## src/rtl/timer_bcd_updown.sv

```systemverilog
// Up/down BCD timer: prescaler-generated count tick driving a multi-digit BCD counter
// with preset load (clamped), pause/resume, terminal detection and stop/auto-reload.
module timer_bcd_updown #(
    parameter int TICK_DIV    = 50_000_000,
    parameter int DIGITS      = 4,
    parameter int TIME_MAX    = 9999,
    parameter int AUTO_RELOAD = 0
) (
    input  logic                clk,
    input  logic                rstn,
    input  logic                en,
    input  logic                up,
    input  logic                load,
    input  logic [4*DIGITS-1:0] preset,
    output logic [4*DIGITS-1:0] cur_time,
    output logic                tick,
    output logic                done,
    output logic                expired
);

    localparam int W  = 4 * DIGITS;
    localparam int PW = (TICK_DIV > 1) ? $clog2(TICK_DIV) : 1;

    typedef enum logic [1:0] {
        PAUSED,
        RUNNING,
        EXPIRED
    } state_t;

    function automatic logic [W-1:0] to_bcd(input int unsigned value);
        logic [W-1:0] r;
        int unsigned  v;
        r = '0;
        v = value;
        for (int unsigned i = 0; i < DIGITS; i++) begin
            r[4*i +: 4] = 4'(v % 10);
            v = v / 10;
        end
        return r;
    endfunction

    function automatic logic bcd_ok(input logic [W-1:0] v);
        logic ok;
        ok = 1'b1;
        for (int unsigned i = 0; i < DIGITS; i++) begin
            if (v[4*i +: 4] > 4'd9) ok = 1'b0;
        end
        return ok;
    endfunction

    function automatic logic [W-1:0] bcd_inc(input logic [W-1:0] v);
        logic [W-1:0] r;
        logic         carry;
        r     = v;
        carry = 1'b1;
        for (int unsigned i = 0; i < DIGITS; i++) begin
            if (carry) begin
                if (v[4*i +: 4] == 4'd9) begin
                    r[4*i +: 4] = 4'd0;
                end else begin
                    r[4*i +: 4] = v[4*i +: 4] + 4'd1;
                    carry       = 1'b0;
                end
            end
        end
        return r;
    endfunction

    function automatic logic [W-1:0] bcd_dec(input logic [W-1:0] v);
        logic [W-1:0] r;
        logic         borrow;
        r      = v;
        borrow = 1'b1;
        for (int unsigned i = 0; i < DIGITS; i++) begin
            if (borrow) begin
                if (v[4*i +: 4] == 4'd0) begin
                    r[4*i +: 4] = 4'd9;
                end else begin
                    r[4*i +: 4] = v[4*i +: 4] - 4'd1;
                    borrow      = 1'b0;
                end
            end
        end
        return r;
    endfunction

    localparam logic [W-1:0]  MAX_BCD = to_bcd(TIME_MAX);
    localparam logic [PW-1:0] LAST    = PW'(TICK_DIV - 1);

    state_t        state, nxt_state;
    logic [PW-1:0] presc, nxt_presc;
    logic [W-1:0]  nxt_time;
    logic          nxt_tick, nxt_done;

    logic [W-1:0]  load_value;
    logic [W-1:0]  terminal;
    logic [W-1:0]  stepped;

    // Digit-valid BCD values order the same as their decimal values, so a plain
    // unsigned compare against MAX_BCD is enough once the digits are checked.
    always_comb begin
        load_value = preset;
        if (!bcd_ok(preset) || (preset > MAX_BCD)) load_value = MAX_BCD;
    end

    always_comb begin
        terminal = up ? MAX_BCD : '0;
        stepped  = up ? bcd_inc(cur_time) : bcd_dec(cur_time);
    end

    always_comb begin
        nxt_state = state;
        nxt_presc = presc;
        nxt_time  = cur_time;
        nxt_tick  = 1'b0;
        nxt_done  = 1'b0;

        if (load) begin
            nxt_time  = load_value;
            nxt_presc = '0;
            nxt_state = en ? RUNNING : PAUSED;
        end else begin
            case (state)
                EXPIRED: begin
                    nxt_state = EXPIRED;
                end
                default: begin
                    if (!en) begin
                        nxt_state = PAUSED;
                    end else begin
                        nxt_state = RUNNING;
                        if (presc == LAST) begin
                            nxt_presc = '0;
                            nxt_tick  = 1'b1;
                            if (cur_time == terminal) begin
                                if (AUTO_RELOAD != 0) begin
                                    nxt_time = up ? '0 : MAX_BCD;
                                end else begin
                                    nxt_done  = 1'b1;
                                    nxt_state = EXPIRED;
                                end
                            end else begin
                                nxt_time = stepped;
                                if (stepped == terminal) begin
                                    nxt_done = 1'b1;
                                    if (AUTO_RELOAD == 0) nxt_state = EXPIRED;
                                end
                            end
                        end else begin
                            nxt_presc = presc + PW'(1);
                        end
                    end
                end
            endcase
        end
    end

    always_ff @(posedge clk) begin
        if (!rstn) begin
            state    <= PAUSED;
            presc    <= '0;
            cur_time <= '0;
            tick     <= 1'b0;
            done     <= 1'b0;
            expired  <= 1'b0;
        end else begin
            state    <= nxt_state;
            presc    <= nxt_presc;
            cur_time <= nxt_time;
            tick     <= nxt_tick;
            done     <= nxt_done;
            expired  <= (nxt_state == EXPIRED);
        end
    end

endmodule

```

## config.mk

```make
export PLATFORM = ihp-sg13g2
export DESIGN_NAME = timer_bcd_updown
export DESIGN_NICKNAME = d
export VERILOG_FILES = /design/src/rtl/timer_bcd_updown.sv
export SDC_FILE = /design/constraint.sdc
export NUM_CORES = 1
export LEC_CHECK = 0
export ABC_AREA = 1
export BUFFER_PORTS_ARGS = -buffer_cell sg13g2_buf_4
export CAP_MARGIN = 20
export CORE_AREA = 35 35 147 150
export CTS_BUF_LIST = sg13g2_buf_4
export DETAILED_ROUTE_END_ITERATION = 8
export DIE_AREA = 0 0 182 185
export GPL_TIMING_DRIVEN = 0
export PLACE_DENSITY = 0.74
export SLEW_MARGIN = 10
export SYNTH_ARGS = -nofsm -noshare
export SYNTH_HDL_FRONTEND = slang
export SYNTH_SLANG_ARGS = --single-unit
```

## constraint.sdc

```tcl
create_clock -name clk -period 3.9 [get_ports clk]
set_input_delay 0.39 -clock clk [delete_from_list [all_inputs] [get_ports clk]]
set_output_delay 0.39 -clock clk [all_outputs]
set_load 0.005 [all_outputs]
```

### Word-level counts from Yosys, hierarchy flattened

Cells that the tools add are included.

* register bits: 47
* latch bits: 0
* memory bits (writable): 0
* bits in read-only memories: 0
* input port bits: 21
* output and inout port bits: 19
* word-level logic and storage cells: 95
* memories kept: 0

* add/sub/neg operators: 9
* multipliers: 0
* divide/modulo/power cells: 0
* $lt $le $gt $ge: 5
* eq/ne operators: 11
* shift operators: 0
* multiplexer cells: 47
* bitwise operators: 4
* reduce and logical (&&, ||, !) cells: 13

Operator list (number)
* 2-to-1 mux 16 bit: 8
* 2-to-1 mux 4 bit: 14
* equality test 16 bit: 2
* adder 26 x 1 -> 26 bit (second input constant): 1
* equality test 26 bit (second input constant): 1
* 2-to-1 mux 26 bit: 1
* 2-to-1 mux 1 bit: 18
* adder 4 x 1 -> 4 bit (second input constant): 4
* equality test 4 bit (second input constant): 4
* > comparator 16 bit (second input constant): 1
* > comparator 4 bit (second input constant): 4
* logical NOT 4 bit: 4
* subtractor 4 x 1 -> 4 bit (second input constant): 4
* 2-to-1 mux 2 bit: 6
* OR reduction 5 bit: 1
* equality test 2 bit (second input constant): 2
* inequality test 2 bit (second input constant): 2
* inverter 1 bit: 4
* AND reduction 4 bit: 1
* nonzero test 2 bit: 2
* OR reduction 4 bit: 1
* AND reduction 2 bit: 1
* OR reduction 2 bit: 1
* logical NOT 1 bit: 1
* logical OR 1 bit: 1

### Logic depth before layout (Yosys ltp)

Gate-level depths: netlist of run 1.

* depth in word-level cells: 14
* mapped depth: 19

### Worst setup path before layout of run 1

Ideal clock, no wire load.

* kind: input to register
* start point: input up
* end point: register expired
* library setup time: 119 ps
* arrival: 1434 ps
* required time: 3781 ps
* slack: 2348 ps
* stages on the path: 16
* path buffers: 2
* cells stage by stage: buf_2 > inv_1 > buf_2 > nor2_1 > nand2_1 > nor2_1 > nand2_1 > nand2_1 > nand3_1 > nor3_1 > nand2_2 > nand2_2 > nand2_1 > nand2_2 > nand2_2 > nor2_2

* longest elaborated chain between the ends: 9
* elaborated cells on any way between the ends: 11
* those cells by class: eq/ne: 3; mux: 8

Ends and longest elaborated chain
* start, declared: line 12 `input logic up,`
* 2-to-1 mux 16 bit, on equally long branches: line 108, 107
* equality test 16 bit: line 144 `if (stepped == terminal) begin`
* 2-to-1 mux 2 bit: line 144
* 2-to-1 mux 2 bit (*): line 135 `if (cur_time == terminal) begin`
* 2-to-1 mux 2 bit (*): line 132 `if (presc == LAST) begin`
* 2-to-1 mux 2 bit (*): line 128 `if (!en) begin`
* 2-to-1 mux 2 bit (*): line 123 `case (state)`
* 2-to-1 mux 2 bit (*): line 118 `if (load) begin`
* equality test 2 bit (*): line 172 `expired <= (nxt_state == EXPIRED);`
* end signal, assigned: line 172
* end, declared: line 18 `output logic expired`

Every way passes the cells marked *; elsewhere a longest branch is shown, timed or not.
A chain may end at the register's enable or synchronous reset.

### Final worst setup path of run 1

* start point: input up
* end point: register cur_time[14]

* longest elaborated chain between the ends: 6
* elaborated cells on any way between the ends: 10
* those cells by class: eq/ne: 2; mux: 7; reduce/logical: 1

Ends and longest elaborated chain
* parallel branches: the longest is 6 deep, another holds 2-to-1 mux 16 bit
* end signal, assigned: line 169 `cur_time <= nxt_time;`
* end, declared: line 15 `output logic [4*DIGITS-1:0] cur_time,`

Several ways; the timed one is not identified. The select of a mux whose other input is x is not followed.

==> run metrics, run 1 <==
run status=finished, final reports clean; Worst-path clk slew=0.05 ns; reg-to-reg slack, setup=1.99 ns; most common cell after layout, fill and taps aside=nand2_1; Tot Pwr=1010 uW; post-route ant nets=0; Synth Instances=481; Clock Latency Late Sink=about 0.24 ns; Max clock buf depth=2; crit path DAT=2.02 ns; Die W=182 um; placed inst area=7004 sq um; Avg Cell Area, Syn=12.60 sq um; # rows=29; max-fanout violation count=0; Final setup viols=0; vias=3401; worst hold path class=reg2reg; Clock Sinks=46; routed wire length=approximately 13000 um; TNS Setup=0 ns; hold violation total from the final report=0; CP Capture Type=flip-flop; most frequent cells in the layout=72 x nand2_1, 68 x nor2_1, 57 x inv_1; Largest stage delay, worst path=0.21 ns; Crit Reg-Reg Endpoint=cur_time[14]; RePlAce Congestion=approximately 0.5; Routed wire per std cell=22.94 um; static leakage=0.3465 uW; Worst Path Required=3.99 ns; ant diodes=0; area grow syn2layout=17.90%; Layout Cells excl Fill=between 500 and 600; R2R depth=13; Max Cap Violations=0; antenna violations before repair=0; VDD IR max=5.017 mV; vias per cell=5.814; power per cell area=141.4 nW/um^2; setup fix buffers added after clock tree synthesis=0; crit start category=input pin; 1st-pass router iterations=4; Bufs and invs on worst path=7; Global Route Usage Sum=5.370%; Yosys reg bits=46; synthesized cell area=6060 sq um; Root Driver=buf_4; GR Overflow Total=0; critical setup path kind=in2reg; YS warnings=1; post-CTS resize count=0; port bufs=37; Fmax=518.4 MHz; cell mode on critical path=buf_2; post-route cell area=a little over 7000 sq um; nets=606; min Tclk post-route=1.929 ns; post-cts hold buffer count=0; share of cells above drive strength 1=16.07%; RSZ-0062 raised after global routing=false; Top delay family on crit path=buffers and inverters; crit path max fanout=8; DRC Markers=0; H-tree depth=3; fin crit share=roughly 49%; vias in the first global route=3244; top-area cell type share of the netlist area=37.19%; reg2reg start=cur_time[12]; hold depth=2; WHS Endpoint=presc[6]; Initial Utilization=49.43%; die area=roughly 34000 sq um; First DRT Iteration DRCs=296; first-pass GRT wire length=20990 um; post-synthesis cell type count=33; worst-margin pin slew=0.2479 ns; Critical-path top delay cell=buf_1; clk_skew=0.01282 ns; Core ar.=12260 sq um; Final Max Slew Viols=0; Die Y-Extent=roughly 190 um; crit-path cells=buf_2 > inv_1 > buf_2 > buf_1 > nand3_1 > o21ai_1 > nand3_1 > nand2_1 > nand2_1 > inv_1 > buf_2 > buf_1 > nor2_1 > a221oi_1; DP Cell Count=between 500 and 600; top cells by area, synth=dfrbpq_1 37%, nand2_1 8.6%, nor2_1 8.1%; Yosys top cell by area=dfrbpq_1; min-delay src=presc[6]; detailed-placement wirelength estimate=11090 um; sequential cell area fraction in the yosys report=37.19%; Slew Limit Headroom=roughly 90%; CTS tree=built; Ports=40; inserted tap cell count=0; clock buffer count from CTS=9; largest net degree at the start of global routing=9
[synth_stat cells]
cell / count
a21o_1: 1
a21oi_1: 24
a21oi_2: 1
a221oi_1: 6
a22oi_1: 4
and2_1: 3
and3_1: 3
buf_1: 10
buf_2: 4
buf_4: 2
buf_8: 3
dfrbpq_1: 46
inv_1: 55
inv_2: 5
inv_4: 1
nand2_1: 72
nand2_2: 10
nand2b_1: 5
nand3_1: 27
nand3b_1: 1
nand4_1: 14
nor2_1: 68
nor2_2: 8
nor2b_1: 12
nor2b_2: 2
nor3_1: 32
nor3_2: 11
nor4_1: 9
nor4_2: 1
o21ai_1: 31
tiehi: 1
xnor2_1: 6
xor2_1: 3
[cell type report]
cell class	instances	area [sq um]
Clock buffer	9	130.6
Buffer	19	208.7
Inverter	61	346.6
Sequential cell	46	2253
Timing Repair Buffer	48	616.9
Fill cell	711	5115
Multi-Input combinational cell	354	3244
Clock inverter	2	10.89
Tie cell	46	333.8
[tightest hold or removal path, cell delays in order, from the launching register on]
cell      delay (ns)
dfrbpq_1        0.18
nor2_1          0.06
nor3_1          0.04
[stage by stage]
step | hold WS (ns) | setup slack (ns) | utilization (%)
after floorplan | 0.2843 | 2.348 | -
after global placement | 0.2950 | 2.007 | 56.47
after detailed placement | 0.3003 | 1.754 | 57.13
after CTS | 0.2935 | 1.989 | 58.28
after global routing | 0.2766 | 1.837 | 58.28
final | 0.3116 | 1.971 | 58.28
[worst max-delay path by stage]
stage,endpoint,cells after the start,startpoint
floorplan,expired,16,up
global placement,cur_time[14],11,en
detailed placement,cur_time[14],14,up
CTS,cur_time[14],13,cur_time[12]
global route,cur_time[14],13,cur_time[12]
finish,cur_time[14],14,up
[routing by layer]
layer   global-route usage [%]  vias up  wire length, um
Metal1                       -     1789                -
Metal2                   14.53     1477             7137
Metal3                   7.731      135             5364
Metal4                       0        0              915
Metal5                       0        -                0
[sequential cells by signal (all words and copies together), names as in the netlist]
name      flops
presc        26
tick          1
state         1
expired       1
done          1
cur_time     16
[power breakdown]
part           switching, uW  internal (uW)  total (uW)
sequential              9.20            651         660
combinational           92.0           64.3         156
clock                    107           86.4         194
total                    208            801        1010
[cell families after synthesis]
| group | synth area share, % |
|---|---|
| AO/OA/AOI/OAI | 10.84 |
| XOR/XNOR | 2.156 |
| buffers and inverters | 9.162 |
| flip-flops | 37.19 |
| other | 0.1198 |
| AND/OR/NAND/NOR | 40.54 |
Note: power is estimated with default switching activity, not from simulation.
==> inputs of run 2 (changes only) <==
--- a/config.mk
+++ b/config.mk
@@ -13,7 +13,7 @@
 export DETAILED_ROUTE_END_ITERATION = 8
 export DIE_AREA = 0 0 182 185
 export GPL_TIMING_DRIVEN = 0
-export PLACE_DENSITY = 0.74
+export PLACE_DENSITY = 0.77
 export SLEW_MARGIN = 10
 export SYNTH_ARGS = -nofsm -noshare
 export SYNTH_HDL_FRONTEND = slang
==> constraint.sdc (replaced) <==
create_clock -name clk -period 1.7 [get_ports clk]
set_input_delay 0.17 -clock clk [delete_from_list [all_inputs] [get_ports clk]]
set_output_delay 0.17 -clock clk [all_outputs]
set_load 0.005 [all_outputs]
==> run metrics, run 2 (same netlist as run 1, synthesis figures left out) <==
run status=complete, but fails checks; violated checks=setup timing; ant diodes=0 (unchanged); critical setup path kind=reg2reg; largest net degree at the start of global routing=9 (unchanged); # rows=29 (unchanged); GR Overflow Total=0 (unchanged); nets=651 (+7.4%); GRT busiest layer=Metal2; Slew Limit Headroom=90.56% (+0.45 points); Largest regs=presc x26, cur_time x16; power per cell area=309.0 nW/um^2 (+120%); Bufs and invs on worst path=3 (-4); Critical-path top delay cell=dfrbpq_2; Ports=40 (unchanged); Largest stage delay, worst path=0.19 ns (-0.02 ns); hold violation total from the final report=0 (unchanged); die area=33670 sq um (unchanged); crit-path cells=nand3_1 > nor2b_2 > nand3_1 > buf_4 > buf_1 > nor3_2 > inv_2 > nor3_2 > nand2_2 > nor3_2 > nand2_2 > nor2_2 > and3_1 > nor2_1 > nor2_2; Clock Sinks=46 (unchanged); post-route ant nets=0 (unchanged); worst-margin pin slew=0.2366 ns (-0.01127 ns); fin crit share=100.9%; Layout Cells excl Fill=630 (+7.7%); vias in the first global route=3382 (+4.3%); Metal4 Use GR=0.09136% (+0.091 points); Core ar.=12260 sq um (unchanged); vias=3812 (+12%); Global Route Usage Sum=5.485% (+0.11 points); crit start category=flip-flop; detailed-placement wirelength estimate=11170 um (+0.68%); Top delay family on crit path=simple AND/OR/NAND/NOR gates; RePlAce Congestion=0.4967 (+2.1%); share of cells above drive strength 1=22.06% (+6.0 points); Final Max Slew Viols=0 (unchanged); Worst-path clk slew=0.05 ns (about the same); Final setup viols=2 (+2); grt Metal3 use=7.792% (+0.061 points); Max Cap Violations=0 (unchanged); inserted tap cell count=0 (unchanged); vias per cell=6.051 (+4.1%); CTS tree=built; First DRT Iteration DRCs=318 (+7.4%); Max clock buf depth=2 (unchanged); Fmax=583.2 MHz; post-place setup slack=-0.2652 ns (-2.020 ns); most frequent cells in the layout=62 x nand2_1, 62 x nor2_1, 60 x buf_1; static leakage=0.3206 uW (-7.5%); antenna violations before repair=0 (unchanged); routed wire length=14790 um (+10%); min Tclk post-route=1.715 ns; Routed wire per std cell=23.48 um (+2.4%); post-cts hold buffer count=0 (unchanged); final worst slack=-0.01472 ns (-1.986 ns); FILL cells=683 (-3.9%); crit path DAT=1.83 ns (-0.19 ns); Clock Latency Late Sink=0.24 ns (about the same); max-fanout violation count=0 (unchanged); port bufs=37 (unchanged); clock buffer count from CTS=9 (unchanged); worst hold path class=in2reg; Die W=182 um (unchanged); Worst Path Required=1.82 ns (-2.17 ns); Reg with most FFs=presc; Die Y-Extent=185 um (unchanged); GR Util Metal2=14.88% (+0.35 points); H-tree depth=3 (unchanged); DRC Markers=0 (unchanged); area grow syn2layout=26.41%; RSZ-0062 raised after global routing=true; clk_skew=0.01021 ns (-0.002605 ns); cell mode on critical path=nor3_2; first-pass GRT wire length=21630 um (+3.0%); Largest register FFs=26 (unchanged); DP Cell Count=574 (unchanged); CP Capture Type=flip-flop; Initial Utilization=49.43% (unchanged); 1st-pass router iterations=5 (+1); Root Driver=buf_4; crit path max fanout=3 (-5); VDD IR max=3.947 mV (-21%)
run 2: report_power, final:
group / total (uW) / internal [uW] / switching (uW)
Sequential: 1520 / 1500 / 21.5
Combinational: 408 / 172 / 235
Clock: 442 / 198 / 243
Total: 2370 / 1870 / 500
run 2: path summary, 6_finish.rpt:
path                            startpoint        end  slack [ns]  cells past startpoint
worst max-delay path              presc[0]  presc[22]       -0.01                     15
worst min-delay path                    en   state[0]        0.10                      3
worst max register to register    presc[0]  presc[22]       -0.01                     15
worst min register to register    presc[3]   presc[3]        0.31                      2
run 2: per-stage QoR:
step	hold slack, ns	utilization (%)	setup TNS, ns	total power, uW	instance area (sq um)
floorplan	0.2517	-	0	1754	6387
global route	0.08114	62.48	-1.117	2452	7660
finish	0.1009	62.48	-0.02461	2367	7660
global placement	0.2950	56.47	-0.03444	1873	6924
CTS	0.08192	59.78	0	2345	7328
detailed placement	0.2980	57.13	-1.378	1887	7004
run 2: layout make-up:
class	instances	area [sq um]	share of cell area, %
Multi-Input combinational cell	354	3353	43.77
Sequential cell	46	2272	29.65
Timing Repair Buffer	94	996.1	13.00
Inverter	61	355.6	4.642
Tie cell	46	333.8	4.358
Buffer	18	208.7	2.724
Clock buffer	9	130.6	1.705
Clock inverter	2	10.89	0.1421
run 2: repair_timing:
action,CTS,global route
setup buffers,15,31
endpoints found under the setup margin,15,29
resized for setup,15,34
pin swaps,8,20
run 2: metal layers:
layer	wire length, um	vias to the layer above
Metal1	-	1885
Metal2	7794	1704
Metal3	5675	221
Metal4	1296	2
Metal5	27	-
run 2: worst min-delay path: stages:
cell	delay (ns)
buf_4	0.06
nand2_1	0.04
a21oi_2	0.03
==> inputs of run 3 (changes only) <==
--- a/config.mk
+++ b/config.mk
@@ -8,12 +8,12 @@
 export ABC_AREA = 1
 export BUFFER_PORTS_ARGS = -buffer_cell sg13g2_buf_4
 export CAP_MARGIN = 20
-export CORE_AREA = 35 35 147 150
+export CORE_AREA = 35 35 153 156
 export CTS_BUF_LIST = sg13g2_buf_4
 export DETAILED_ROUTE_END_ITERATION = 8
-export DIE_AREA = 0 0 182 185
+export DIE_AREA = 0 0 188 191
 export GPL_TIMING_DRIVEN = 0
-export PLACE_DENSITY = 0.77
+export PLACE_DENSITY = 0.71
 export SLEW_MARGIN = 10
 export SYNTH_ARGS = -nofsm -noshare
 export SYNTH_HDL_FRONTEND = slang
==> run metrics, run 3 (same netlist as run 1, synthesis figures left out) <==
1st-pass router iterations=4 (-1); nets=643 (-1.2%); worst hold path class=in2reg; share of cells above drive strength 1=22.83% (+0.77 points); routed wire length=14160 um (-4.3%); cell mode on critical path=nor3_2; Worst Path Required=1.82 ns (about the same); RePlAce Congestion=0.5179 (+4.3%); crit path max fanout=4 (+1); RSZ-0062 raised after global routing=true; Routed wire per std cell=22.76 um (-3.1%); Max clock buf depth=2 (unchanged); Worst-path clk slew=0.05 ns (about the same); clock buffer count from CTS=9 (unchanged); power per cell area=311.0 nW/um^2 (+0.63%); Critical-path top delay cell=dfrbpq_2; post-route ant nets=0 (unchanged); CTS tree=built; largest net degree at the start of global routing=9 (unchanged); TNS Setup=-0.04981 ns (-0.02520 ns); FILL cells=806 (+18%); antenna violations before repair=0 (unchanged); Slew Limit Headroom=91.02% (+0.45 points); vias=3651 (-4.2%); First DRT Iteration DRCs=294 (-7.5%); Root Driver=buf_4; min Tclk post-route=1.739 ns (+0.02444 ns); Max Cap Violations=0 (unchanged); area grow syn2layout=25.66%; worst-margin pin slew=0.2252 ns (-0.01138 ns); first-pass GRT wire length=21750 um (+0.57%); Top delay family on crit path=simple AND/OR/NAND/NOR gates; Global Route Usage Sum=5.154% (-0.33 points); crit-path cells=nand3_1 > nor2b_2 > nand3_1 > buf_2 > nor3_2 > inv_2 > nor3_2 > nand2_2 > nor3_2 > nand2_2 > nor2_2 > and3_1 > nor2_1 > nor2_2; Clock Sinks=46 (unchanged); H-tree depth=3 (unchanged); fin crit share=102.3% (+1.4 points); WHS=0.1096 ns (+0.008709 ns); Largest stage delay, worst path=0.20 ns (about the same); Initial Utilization=43.98% (-5.5 points); Fmax=575.0 MHz (-1.4%); final worst slack=-0.03916 ns (-0.02444 ns); max-fanout violation count=0 (unchanged); port bufs=37 (unchanged); DRC Markers=0 (unchanged); critical setup path kind=reg2reg; inserted tap cell count=0 (unchanged); Die W=188 um (+3.3%); most frequent cells in the layout=62 x nand2_1, 61 x nor2_1, 52 x inv_1; clk_skew=0.01058 ns (+0.0003734 ns); Ports=40 (unchanged); Core ar.=13780 sq um (+12%); # rows=31 (+6.9%); Final Max Slew Viols=0 (unchanged); Clock Latency Late Sink=0.24 ns (about the same); crit path DAT=1.86 ns (+0.03 ns); vias per cell=5.870 (-3.0%); hold violation total from the final report=0 (unchanged); detailed-placement wirelength estimate=11170 um (about the same); Final setup viols=3 (+1); VDD IR max=2.651 mV (-33%); most common cell after layout, fill and taps aside=nand2_1; Largest regs=presc x26, cur_time x16; violated checks=setup timing; ant diodes=0 (unchanged); CP Capture Type=flip-flop; Reg with most FFs=presc; crit start category=flip-flop; static leakage=0.4181 uW (+30%); Bufs and invs on worst path=2 (-1); run status=complete, but fails checks; die area=35910 sq um (+6.6%); vias in the first global route=3399 (+0.50%); GR Overflow Total=0 (unchanged); Die Y-Extent=191 um (+3.2%); Largest register FFs=26 (unchanged)
run 3: power by group:
group | total, uW | internal [uW] | switching, uW
Sequential | 1520 | 1500 | 25.6
Combinational | 401 | 176 | 225
Clock | 445 | 198 | 247
Total | 2370 | 1870 | 497
run 3: through the flow:
step	setup slack [ns]	cell area (sq um)	utilization, %	instances	total power [uW]
floorplan	0.2133	6387	-	526	1754
global placement	-0.04226	6924	50.24	563	1875
detailed placement	-0.2146	7004	50.82	574	1889
CTS	0.002841	7343	53.29	601	2364
global route	-0.1808	7615	55.26	622	2470
finish	-0.03916	7615	55.26	622	2368
run 3: worst paths after layout:
path         slack, ns      endpoint  startpoint  cells after the start
max              -0.04     presc[22]    presc[0]                     14
min               0.11  cur_time[15]        rstn                      3
max reg2reg      -0.04     presc[22]    presc[0]                     14
min reg2reg       0.32      presc[5]    presc[5]                      2
run 3: layer usage:
metal   global-route usage [%]  vias up  routed length (um)
Metal5                       0        -                   3
Metal4                  0.1823        2                 956
Metal3                   7.207      163                5543
Metal2                   14.04     1622                7654
Metal1                       -     1864                   -
run 3: cell type report:
type	count	area, sq um	share of cell area (%)
inverters	61	355.6	4.670
clock buffers	9	130.6	1.716
multi-input cells	354	3360	44.13
plain buffers	18	210.5	2.764
flip-flops and latches	46	2266	29.76
clock inverters	2	10.89	0.1430
repair buffers	86	947.1	12.44
tie cells	46	333.8	4.384
run 3: worst register-to-register path: cells and delay by family (launching register included):
| family | cells | stage delay [ns] |
|---|---|---|
| buffers and inverters | 2 | 0.17 |
| DFF | 1 | 0.20 |
| and+or+nand+nor | 12 | 1.26 |
run 3: what timing repair did:
item,in CTS,in global routing
pin swaps,11,20
setup buffers,17,21
resized for setup,19,30
setup endpoints to repair,18,21
hold buffers,0,0
